[src/rtl/alu_key_loader.sv]
// alu_key_loader: serial MSB-first key receiver with even-parity check driving the ALU locking_key bus.
// Optional KEY_ZEROIZE_EN: a parity failure also clears locking_key and key_valid.
module alu_key_loader #(
    parameter int KEY_W = 8,
    parameter int CNT_W = 6
) (
    input  logic             clk,
    input  logic             rst_n,
    input  logic             load_start,
    input  logic             key_bit,
    input  logic             key_bit_valid,
    output logic             busy,
    output logic [KEY_W-1:0] locking_key,
    output logic             key_valid,
    output logic             key_err
);
    typedef enum logic [1:0] {IDLE, SHIFT, CHECK} state_t;
    localparam logic [CNT_W-1:0] LAST = CNT_W'(KEY_W);
    state_t           state_q, state_d;
    logic [KEY_W-1:0] shift_q, shift_d;
    logic [CNT_W-1:0] cnt_q, cnt_d;
    logic             par_q, par_d;
    logic [KEY_W-1:0] key_q, key_d;
    logic             valid_q, valid_d;
    logic             err_q, err_d;
    always_ff @(posedge clk or negedge rst_n) begin
        if (!rst_n) begin
            state_q <= IDLE;
            shift_q <= '0;
            cnt_q   <= '0;
            par_q   <= 1'b0;
            key_q   <= '0;
            valid_q <= 1'b0;
            err_q   <= 1'b0;
        end else begin
            state_q <= state_d;
            shift_q <= shift_d;
            cnt_q   <= cnt_d;
            par_q   <= par_d;
            key_q   <= key_d;
            valid_q <= valid_d;
            err_q   <= err_d;
        end
    end
    always_comb begin
        state_d = state_q;
        shift_d = shift_q;
        cnt_d   = cnt_q;
        par_d   = par_q;
        key_d   = key_q;
        valid_d = valid_q;
        err_d   = err_q;
        case (state_q)
            IDLE: if (load_start) begin
                state_d = SHIFT;
                shift_d = '0;
                cnt_d   = '0;
                err_d   = 1'b0;
            end
            SHIFT: if (load_start) begin
                // restart wins over a same-cycle key bit, which is dropped
                shift_d = '0;
                cnt_d   = '0;
                err_d   = 1'b0;
            end else if (key_bit_valid) begin
                if (cnt_q < LAST) begin
                    shift_d = {shift_q[KEY_W-2:0], key_bit};
                    cnt_d   = cnt_q + CNT_W'(1);
                end else begin
                    par_d   = key_bit;
                    state_d = CHECK;
                end
            end
            CHECK: begin
                state_d = IDLE;
                if ((^shift_q ^ par_q) == 1'b0) begin
                    key_d   = shift_q;
                    valid_d = 1'b1;
                    err_d   = 1'b0;
                end else begin
                    err_d   = 1'b1;
`ifdef KEY_ZEROIZE_EN
                    key_d   = '0;
                    valid_d = 1'b0;
`else
                    key_d   = key_q;
                    valid_d = valid_q;
`endif
                end
            end
            default: state_d = IDLE;
        endcase
    end
    assign busy        = (state_q != IDLE);
    assign locking_key = key_q;
    assign key_valid   = valid_q;
    assign key_err     = err_q;
endmodule

[config.mk]
export PLATFORM = ihp-sg13g2
export DESIGN_NAME = alu_key_loader
export DESIGN_NICKNAME = d
export VERILOG_FILES = /design/src/rtl/alu_key_loader.sv
export SDC_FILE = /design/constraint.sdc
export NUM_CORES = 1
export LEC_CHECK = 0
export BUFFER_PORTS_ARGS = -buffer_cell sg13g2_buf_4
export CELL_PAD_IN_SITES_DETAIL_PLACEMENT = 0
export CELL_PAD_IN_SITES_GLOBAL_PLACEMENT = 1
export CORE_UTILIZATION = 48
export CTS_BUF_LIST = sg13g2_buf_2 sg13g2_buf_4 sg13g2_buf_8
export DETAILED_ROUTE_END_ITERATION = 6
export PLACE_DENSITY_LB_ADDON = 0.1
export SLEW_MARGIN = 20
export SYNTH_ARGS = -nofsm -noshare
export SYNTH_HDL_FRONTEND = slang
export SYNTH_SLANG_ARGS = --single-unit
[constraint.sdc]
create_clock -name clk -period 1.3 [get_ports clk]
set_input_delay 0.26 -clock clk [delete_from_list [all_inputs] [get_ports clk]]
set_output_delay 0.26 -clock clk [all_outputs]
set_load 0.01 [all_outputs]
==> results.sh, run 1 <==
export IMPL_slew_headroom_pct=89.9
export IMPL_drive_gt1_share_pct=16.9
export IMPL_power_frac_comb_pct=5.6
export IMPL_viasPerCell=5.97
export IMPL_antenna_left=0
export IMPL_synth_xor_area_share_pct=6.30
export IMPL_arrival_ns=1.30
export IMPL_seqCellArea_sq_um=1330
export IMPL_multi_input_area_sq_um=918
export IMPL_numCtsBuffers=5
export IMPL_hold_worst_slack_ns=0.221
export IMPL_synthesis_nets=125
export IMPL_ios=16
export IMPL_ys_seq_area_share_pct=57.4
export IMPL_cts_buffer_depth=2
export IMPL_synth_comb_area_leader="simple AND/OR/NAND/NOR gates"
export IMPL_drc=0
export IMPL_skew_ns=0.0123
export IMPL_synth_simple_area_share_pct=15.7
export IMPL_dp_hpwl_mm=2.63
export IMPL_clockRootBuffer="buf_2"
export IMPL_overflow=0
export IMPL_pwr_share_clk_pct=16.9
export IMPL_rsz0062_at_grt="no"
export IMPL_swShare_pct=15.1
export IMPL_ys_top_cells_by_area="dfrbpq_1 (57%), mux2_1 (7.1%), nand2_1 (5.7%), o21ai_1 (5.5%), xnor2_1 (5.0%)"
export IMPL_crit_required_ns=1.39
export IMPL_critPathKind="reg2reg"
export IMPL_n_fill_cell=227
export IMPL_reg2reg_depth=6
export IMPL_core_area_sq_um=4410
export IMPL_dieWidth_um=104
export IMPL_slew_violations=0
export IMPL_htreeDepth=2
export IMPL_synth_area_per_cell_sq_um=19.2
export IMPL_muxShareOfSynthArea_pct=7.96
export IMPL_firstDrtPassIters=4
export IMPL_num_tap_cells=0
export IMPL_setup_violations=0
export IMPL_start_kind="flop"
export IMPL_min_path_type="in2reg"
export IMPL_grt_pass1_wl_mm=5.62
export IMPL_final_setup_tns_ns=0
export IMPL_leakage_uw=0.128
export IMPL_whs_path_depth=3
export IMPL_worst_slack_ns=0.0959
export IMPL_critPathMaxFanout=8
export IMPL_insertion_delay_ns=0.22
export IMPL_fin_util_pct=59.2
export IMPL_tightestPinTransition_ns=0.254
export IMPL_fmax_ghz=0.831
export IMPL_drtIter0Drc=57
export IMPL_pre_cts_ws_ns=0.0725
export IMPL_gp_congestion=0.450
export IMPL_synth_compound_area_share_pct=9.93
export IMPL_dieArea_sq_um=10900
export IMPL_grt_pass1_vias=937
export IMPL_rows=17
export IMPL_hold_violations=0
export IMPL_routedWlPerCell_um=23.3
export IMPL_grt_start_max_net_pins=9
export IMPL_power_density_nw_per_um2=567
export IMPL_insertedDiodeCount=0
export IMPL_cellInternalPower_uw=1260
export IMPL_yosysTopAreaCellShare_pct=57.4
export IMPL_p_sw_uw=223
export IMPL_yosysTopAreaCell="dfrbpq_1"
export IMPL_syn_area_sq_um=2300
export IMPL_clkTransAtPathRegs_ns=0.08
export IMPL_yosys_cell_types_count=21
export IMPL_yosysWarnings=1
export IMPL_endpoint_kind="flop"
export IMPL_timing_final_crit_period_ns=1.20
export IMPL_start_util_pct=52.2
export IMPL_io_buffers=15
export IMPL_syn_inst=120
export IMPL_clock_sinks=27
export IMPL_layout_nets=154
export IMPL_drv_cap=0
export IMPL_num_vias=884
export IMPL_outcome="complete, no violations"
export IMPL_hold_buffers=0
export IMPL_track_usage_pct=4.84
export IMPL_yosys_register_bits=27
export IMPL_synthToLayoutAreaGrowth_pct=13.3
export IMPL_ir_worst_vdd_v=0.00373
export IMPL_drv_fanout=0
export IMPL_cts_tree="built"
export IMPL_period_share_pct=92.6
export IMPL_die_h_um=104
export IMPL_seq_power_share_pct=77.4
export IMPL_antenna_found_initial=0
export IMPL_drt_wl_total_mm=3.46
-- logic make-up after synthesis --
family,count (synthesis)
AOI/OAI and AO/OA,25
muxes,10
buffers and inverters,6
DFF,27
xor gates and xnor gates,10
and+or+nand+nor,42
-- sequential cells by signal, indices dropped and copies added, names as in the netlist --
name and count:
state_q 2, key_valid 1, par_q 1, shift_q 8, cnt_q 6, locking_key 8, key_err 1
-- per-layer routing --
metal   global-route usage, %  routed length [um]  vias up
Metal5                      0                   0        -
Metal3                   7.77                1600        4
Metal4                      0                  11        0
Metal1                      -                   -      482
Metal2                   12.1                1850      398
-- cells in the final DEF (no fill, tap or decap), drive strengths merged --
master and count:
dfrbpq 27, or2 2, nor2b 8, a21oi 10, xnor2 8, nor2 3, a22oi 1, buf 33
nor3 1, xor2 2, nand2 18, and2 3, inv 1, or3 1, nand2b 4, nor4 1
and4 1, o21ai 14, mux2 10
-- cells in the mapped netlist, drive strengths merged --
library cell   n
dfrbpq        27
nand2         18
o21ai         14
a21oi         10
mux2          10
nor2b          8
xnor2          8
buf            6
nand2b         4
and2           3
nor2           3
or2            2
xor2           2
a22oi          1
and4           1
nor3           1
nor4           1
or3            1
-- critical path: stages (launching register included) --
cell and delay [ns]:
dfrbpq_1 0.23, xnor2_1 0.11, xnor2_1 0.12, xnor2_1 0.13, mux2_2 0.21, buf_2 0.13
mux2_1 0.15
-- final cells by class --
type	count	share of cell area, %
Timing Repair Buffer	28	12.0
Clock buffer	5	1.74
Clock inverter	1	0.209
Multi-Input combinational cell	87	35.2
Sequential cell	27	50.8
-- power groups by stage --
stage                     clock network [uW]  registers (uW)  logic (uW)
after detailed placement                   0            1170        82.3
after global routing                     297            1140        92.4
after floorplan                            0            1170        40.9
after CTS                                263            1140        82.4
after global placement                     0            1170        80.6
final                                    251            1150        83.3
-- path summary, 6_finish.rpt --
kind                                             start                    endpoint  slack (ns)
worst max-delay path            shift_q[7]$_DFFE_PN0P_  locking_key[0]$_DFFE_PN0P_         0.1
worst min-delay path                        load_start      state_q[0]$_DFFE_PN0P_        0.22
worst max register to register  shift_q[7]$_DFFE_PN0P_  locking_key[0]$_DFFE_PN0P_         0.1
worst min register to register    cnt_q[5]$_DFFE_PN0P_        cnt_q[5]$_DFFE_PN0P_        0.29
max in group asynchronous                        rst_n      state_q[1]$_DFFE_PN0P_        0.77
min in group asynchronous                        rst_n      shift_q[2]$_DFFE_PN0P_        0.24
-- through the flow --
step | power (uW) | std cells | instance area (sq um)
CTS | 1490 | 147 | 2600
global route | 1530 | 148 | 2610
finish | 1480 | 148 | 2610
global placement | 1250 | 141 | 2550
detailed placement | 1250 | 141 | 2550
floorplan | 1210 | 120 | 2300
-- what timing repair did --
action                     4_1_cts  5_1_grt
setup buffers                    0        1
setup endpoints to repair        0        7
resized for setup                0        2
No activity file was read; power rests on OpenSTA's default activity.
==> run 2, diff against run 1 <==
ABC_AREA = 1   (was unset)
CORE_UTILIZATION = 47   (was 48)
CTS_CLUSTER_SIZE = 4   (was unset)
==> run 2 against run 1 <==
  * Non-clock buffer count down 6
  * Utilization down 1.2 points
  * Clock-buffer cell count unchanged
  * Register-to-register slack better by 0.07 ns
  * Worst setup slack better by 0.071 ns
  * Synthesized cell count up 10%
  * Design area down 2.8%
  * Area after synthesis down 3.5%
  * Fmax up 6.3%
  * Critical path depth up 3
  * Sequential cell count unchanged
  * Total power up 16%
==> results.sh, run 2 <==
export IMPL_num_vias=899
export IMPL_slew_headroom_pct=90.7
export IMPL_reg2reg_depth=9
export IMPL_drive_gt1_share_pct=22.0
export IMPL_whs_path_depth=3
export IMPL_ys_flop_type="dfrbpq_1"
export IMPL_swShare_pct=19.9
export IMPL_grt_pass1_vias=967
export IMPL_synthesis_nets=137
export IMPL_ios=16
export IMPL_antenna_left=0
export IMPL_antenna_found_initial=0
export IMPL_synth_area_per_cell_sq_um=16.8
export IMPL_fmax_ghz=0.883
export IMPL_routedWlPerCell_um=21.2
export IMPL_critPathMaxFanout=6
export IMPL_cts_tree="built"
export IMPL_busiest_layer="Metal2"
export IMPL_whs_endpoint="par_q$_DFFE_PN0P_"
export IMPL_final_common_cell="nand2_1"
export IMPL_drv_fanout=0
export IMPL_overflow=0
export IMPL_io_buffers=15
export IMPL_clockRootBuffer="buf_2"
export IMPL_die_h_um=104
export IMPL_p_sw_uw=342
export IMPL_cts_setup_buffers=0
export IMPL_drtIter0Drc=68
export IMPL_multi_input_area_sq_um=777
export IMPL_critPathKind="reg2reg"
export IMPL_leakage_uw=0.127
export IMPL_start_kind="flop"
export IMPL_slew_violations=0
export IMPL_yosysTopAreaCell="dfrbpq_1"
export IMPL_setup_violations=0
export IMPL_r2r_slack_ns=0.17
export IMPL_yosysTopAreaCellShare_pct=59.5
export IMPL_firstDrtPassIters=4
export IMPL_drt_wl_total_mm=3.37
export IMPL_hold_violations=0
export IMPL_final_setup_tns_ns=0
export IMPL_core_area_sq_um=4380
export IMPL_placed_area_sq_um=2480
export IMPL_insertedDiodeCount=0
export IMPL_outcome="complete, no violations"
export IMPL_dp_hpwl_mm=2.60
export IMPL_yosys_cell_types_count=18
export IMPL_clkTransAtPathRegs_ns=0.08
export IMPL_ir_worst_vdd_v=0.0169
export IMPL_seqCellArea_sq_um=1320
export IMPL_dieWidth_um=104
export IMPL_dieArea_sq_um=10800
export IMPL_track_usage_pct=4.97
export IMPL_clock_sinks=27
export IMPL_start_util_pct=50.7
export IMPL_hold_buffers=0
export IMPL_tightestPinTransition_ns=0.233
export IMPL_grt_pass1_wl_mm=5.74
export IMPL_critPathSlowestCell="dfrbpq_1"
export IMPL_power_density_nw_per_um2=677
export IMPL_insertion_delay_ns=0.21
export IMPL_use_metal4_pct=0.0911
export IMPL_drc=0
export IMPL_grt_metal2_usage_pct=12.2
export IMPL_use_metal3_pct=8.15
export IMPL_layout_nets=165
export IMPL_ys_top_cells_by_area="dfrbpq_1 (60%), nand2_1 (9.5%), nand3_1 (5.3%), o21ai_1 (5.3%), nand2_2 (3.9%)"
export IMPL_cts_buffer_depth=2
export IMPL_period_share_pct=87.2
export IMPL_htreeDepth=2
export IMPL_seq_power_share_pct=71.9
export IMPL_min_from="key_bit"
export IMPL_critPathMaxStageDelay_ns=0.25
export IMPL_yosys_top_cells_count="nand2_1 (29), dfrbpq_1 (27), inv_1 (14)"
export IMPL_yosysWarnings=1
export IMPL_min_path_type="in2reg"
export IMPL_synth_most_common_cell="nand2_1"
export IMPL_reg2reg_to="locking_key[5]$_DFFE_PN0P_"
export IMPL_power_frac_comb_pct=13.4
export IMPL_rsz0062_at_grt="no"
export IMPL_rows=17
export IMPL_r2r_start="shift_q[5]$_DFFE_PN0P_"
export IMPL_num_tap_cells=0
export IMPL_arrival_ns=1.24
export IMPL_drv_cap=0
export IMPL_syn_inst=132
export IMPL_skew_ns=0.00339
export IMPL_syn_area_sq_um=2220
export IMPL_mostFrequentLayoutCells="nand2_1 (29), dfrbpq_1 (27), inv_1 (15), buf_4 (15)"
export IMPL_fin_total_pwr_uw=1720
export IMPL_cellInternalPower_uw=1370
export IMPL_final_cell_area_sq_um=2540
export IMPL_gp_congestion=0.458
export IMPL_pwr_share_clk_pct=14.7
export IMPL_timing_final_crit_period_ns=1.13
export IMPL_n_fill_cell=247
export IMPL_numCtsBuffers=5
export IMPL_ys_seq_area_share_pct=59.5
export IMPL_synthToLayoutAreaGrowth_pct=14.1
export IMPL_cp_cell_sequence="xor2_1 > nand3_1 > nand2_1 > nand2_2 > nand2_2 > nand2_2 > buf_1 > nand2_1 > nand2_1"
export IMPL_yosys_register_bits=27
export IMPL_crit_required_ns=1.41
export IMPL_endpoint_kind="flop"
export IMPL_viasPerCell=5.65
export IMPL_grt_start_max_net_pins=9
## run 2: changes by cell type in the layout (fill, tap and decap cells not counted), moves of 3 or more
cell,change
inv_1,+14
nor2b_1,-8
nand3_1,+13
a21oi_1,-7
and2_1,-3
nand2_2,+8
mux2_1,-9
inv_4,+3
nand2_1,+11
buf_1,-6
xnor2_1,-5
## run 2: how the worst max path moves through the flow
stage	endpoint	cells past startpoint	start
finish	locking_key[5]$_DFFE_PN0P_	9	shift_q[5]$_DFFE_PN0P_
global route	locking_key[6]$_DFFE_PN0P_	9	shift_q[5]$_DFFE_PN0P_
CTS	locking_key[6]$_DFFE_PN0P_	8	shift_q[5]$_DFFE_PN0P_
detailed placement	cnt_q[3]$_DFFE_PN0P_	9	load_start
global placement	shift_q[4]$_DFFE_PN0P_	9	load_start
floorplan	locking_key[0]$_DFFE_PN0P_	10	shift_q[3]$_DFFE_PN0P_
## run 2: area by class of cell
type / instances / share of cell area [%]
flip-flops and latches: 27 / 52.1
multi-input cells: 86 / 30.6
repair buffers: 22 / 10.7
inverters: 18 / 4.58
clock buffers: 5 / 1.79
clock inverters: 1 / 0.215
## run 2: per-layer routing
layer | part of all wire (%) | wire, um | vias up
Metal1 | - | - | 498
Metal2 | 52 | 1750 | 390
Metal3 | 47 | 1580 | 11
Metal4 | 1.2 | 40 | 0
Metal5 | 0 | 0 | -
## run 2: logic make-up after synthesis
kind of cell	share of synthesized area, %
AOI/OAI and AO/OA	7.51
xor gates and xnor gates	3.92
buffers and inverters	5.55
DFF	59.5
and+or+nand+nor	23.5
## run 2: repair_timing
action | CTS | global route
hold endpoints to repair | 0 | 0
gates resized for setup | 0 | 1
endpoints found under the setup margin | 0 | 1
## run 2: stage by stage
step	hold slack (ns)	setup slack (ns)	instances	utilization [%]
after floorplan	0.255	0.346	132	-
after global placement	0.266	0.127	153	56.7
after detailed placement	0.270	0.132	153	56.7
after CTS	0.200	0.127	159	57.9
after global routing	0.186	0.0173	159	57.9
final	0.206	0.167	159	57.9
## run 2: power groups by stage
stage / Sequential [uW] / Combinational, uW / Clock (uW)
floorplan: 1260 / 155 / 0
global placement: 1260 / 219 / 0
detailed placement: 1260 / 228 / 0
CTS: 1230 / 228 / 263
global route: 1230 / 263 / 300
finish: 1230 / 230 / 253
## run 2: critical path, delay by kind of cell (launching register included)
| kind | cells | cell delay [ns] |
|---|---|---|
| xor gates and xnor gates | 1 | 0.17 |
| buffers and inverters | 1 | 0.12 |
| and+or+nand+nor | 7 | 0.49 |
| DFF | 1 | 0.25 |
==> run 3, diff against run 2 <==
BUFFER_PORTS_ARGS = -buffer_cell sg13g2_buf_2   (was -buffer_cell sg13g2_buf_4)
==> run 3 against run 2 <==
  * Largest cell class unchanged
  * Total power fell by 1.6%
  * Clock power fell by 6%
  * Final cell count rose by 0.63%
  * Fmax fell by 0.27%
  * Via count fell by 4.6%
  * Clock skew rose by 0.0013 ns
  * Worst hold slack improved by 0.027 ns
==> results.sh, run 3 (synthesis results as in run 2) <==
export IMPL_critPathSlowestCell="dfrbpq_1"
export IMPL_grt_pass1_vias=909
export IMPL_mostFrequentLayoutCells="nand2_1 (29), dfrbpq_1 (27), buf_2 (20), inv_1 (15)"
export IMPL_die_h_um=104
export IMPL_numCtsBuffers=5
export IMPL_clockRootBuffer="buf_2"
export IMPL_insertion_delay_ns=0.20
export IMPL_layout_nets=166
export IMPL_dp_hpwl_mm=2.52
export IMPL_ir_worst_vdd_v=0.00686
export IMPL_cts_buffer_depth=2
export IMPL_clock_sinks=27
export IMPL_synthToLayoutAreaGrowth_pct=10.7
export IMPL_rows=17
export IMPL_fmax_ghz=0.880
export IMPL_period_share_pct=87.4
export IMPL_ios=16
export IMPL_power_density_nw_per_um2=686
export IMPL_skew_ns=0.00467
export IMPL_leakage_uw=0.129
export IMPL_endpoint_kind="flop"
export IMPL_io_buffers=15
export IMPL_htreeDepth=2
export IMPL_fin_util_pct=56.2
export IMPL_critPathMaxStageDelay_ns=0.26
export IMPL_metal3_length_mm=1.51
export IMPL_wl_metal4_um=39
export IMPL_critPathMaxFanout=7
export IMPL_path_buf_inv=1
export IMPL_slew_violations=0
export IMPL_dieArea_sq_um=10800
export IMPL_drc=0
export IMPL_clkTransAtPathRegs_ns=0.07
export IMPL_rsz0062_at_grt="no"
export IMPL_critPathKind="reg2reg"
export IMPL_hold_worst_slack_ns=0.233
export IMPL_grt_pass1_wl_mm=5.14
export IMPL_viasPerCell=5.36
export IMPL_crit_top_cell="nand2_1"
export IMPL_drv_cap=0
export IMPL_cts_resized=0
export IMPL_firstDrtPassIters=5
export IMPL_hold_buffers=0
export IMPL_overflow=0
export IMPL_tightestPinTransition_ns=0.228
export IMPL_dp_cells=154
export IMPL_cp_cell_sequence="xor2_1 > nand2_1 > nand2_1 > nand2b_2 > nand2_1 > nand2_2 > nand2_2 > nand2_2 > buf_1 > nand2_1 > nand2_1"
export IMPL_num_tap_cells=0
export IMPL_grt_start_max_net_pins=9
export IMPL_hold_violations=0
export IMPL_final_instance_count_excl_fill=160
export IMPL_slew_headroom_pct=90.9
export IMPL_wirelength_metal2_mm=1.63
export IMPL_setup_violations=0
export IMPL_track_usage_pct=4.46
export IMPL_min_path_type="in2reg"
export IMPL_drtIter0Drc=34
export IMPL_final_common_cell="nand2_1"
export IMPL_drive_gt1_share_pct=21.3
export IMPL_antenna_left=0
export IMPL_crit_required_ns=1.39
export IMPL_highest_layer="Metal4"
export IMPL_timing_final_crit_period_ns=1.14
export IMPL_num_vias=858
export IMPL_cts_setup_buffers=0
export IMPL_antenna_found_initial=0
export IMPL_crit_family="simple AND/OR/NAND/NOR gates"
export IMPL_final_cell_area_sq_um=2460
export IMPL_drv_fanout=0
export IMPL_dieWidth_um=104
export IMPL_insertedDiodeCount=0
export IMPL_drt_wl_total_mm=3.18
export IMPL_start_util_pct=50.7
export IMPL_start_kind="flop"
export IMPL_placed_area_sq_um=2410
export IMPL_core_area_sq_um=4380
export IMPL_arrival_ns=1.22
export IMPL_routedWlPerCell_um=19.9
export IMPL_final_setup_tns_ns=0
export IMPL_outcome="complete, no violations"
export IMPL_cts_tree="built"
export IMPL_gp_congestion=0.455
run 3: path summary, 6_finish.rpt:
path | from | endpoint | slack (ns) | cells past startpoint
max in group asynchronous | rst_n | cnt_q[2]$_DFFE_PN0P_ | 0.74 | 2
min in group asynchronous | rst_n | locking_key[5]$_DFFE_PN0P_ | 0.26 | 1
max | shift_q[3]$_DFFE_PN0P_ | locking_key[6]$_DFFE_PN0P_ | 0.16 | 11
min | key_bit | par_q$_DFFE_PN0P_ | 0.23 | 3
min reg2reg | cnt_q[5]$_DFFE_PN0P_ | cnt_q[5]$_DFFE_PN0P_ | 0.29 | 2
max reg2reg | shift_q[3]$_DFFE_PN0P_ | locking_key[6]$_DFFE_PN0P_ | 0.16 | 11
run 3: worst register-to-register path, stage by stage, from the launching register on:
cell and delay [ns]:
dfrbpq_1 0.26, xor2_1 0.14, nand2_1 0.07, nand2_1 0.05
nand2b_2 0.05, nand2_1 0.05, nand2_2 0.05, nand2_2 0.05
nand2_2 0.10, buf_1 0.12, nand2_1 0.04, nand2_1 0.05
run 3: per-layer routing:
metal   global-route usage, %  up-vias
Metal1                      -      498
Metal2                   10.5      354
Metal3                   7.71        6
Metal4                      0        0
Metal5                      0        -
run 3: per-stage QoR:
step | worst slack (ns) | total power [uW]
3_5_place_dp | 0.134 | 1480
5_1_grt | 0.0134 | 1760
6_report | 0.164 | 1690
4_1_cts | 0.151 | 1700
2_1_floorplan | 0.346 | 1410
3_3_place_gp | 0.151 | 1470
run 3: cell type report:
type | count | area [sq um]
fillers | 254 | 1920
inverters | 18 | 116
clock inverters | 1 | 5.44
repair buffers | 23 | 194
flip-flops and latches | 27 | 1320
clock buffers | 5 | 45.4
multi-input cells | 86 | 777
run 3: where the power goes:
| part | internal (uW) | switching [uW] |
|---|---|---|
| sequential | 1210 | 26.2 |
| combinational | 76.9 | 139 |
| clock | 79.8 | 157 |
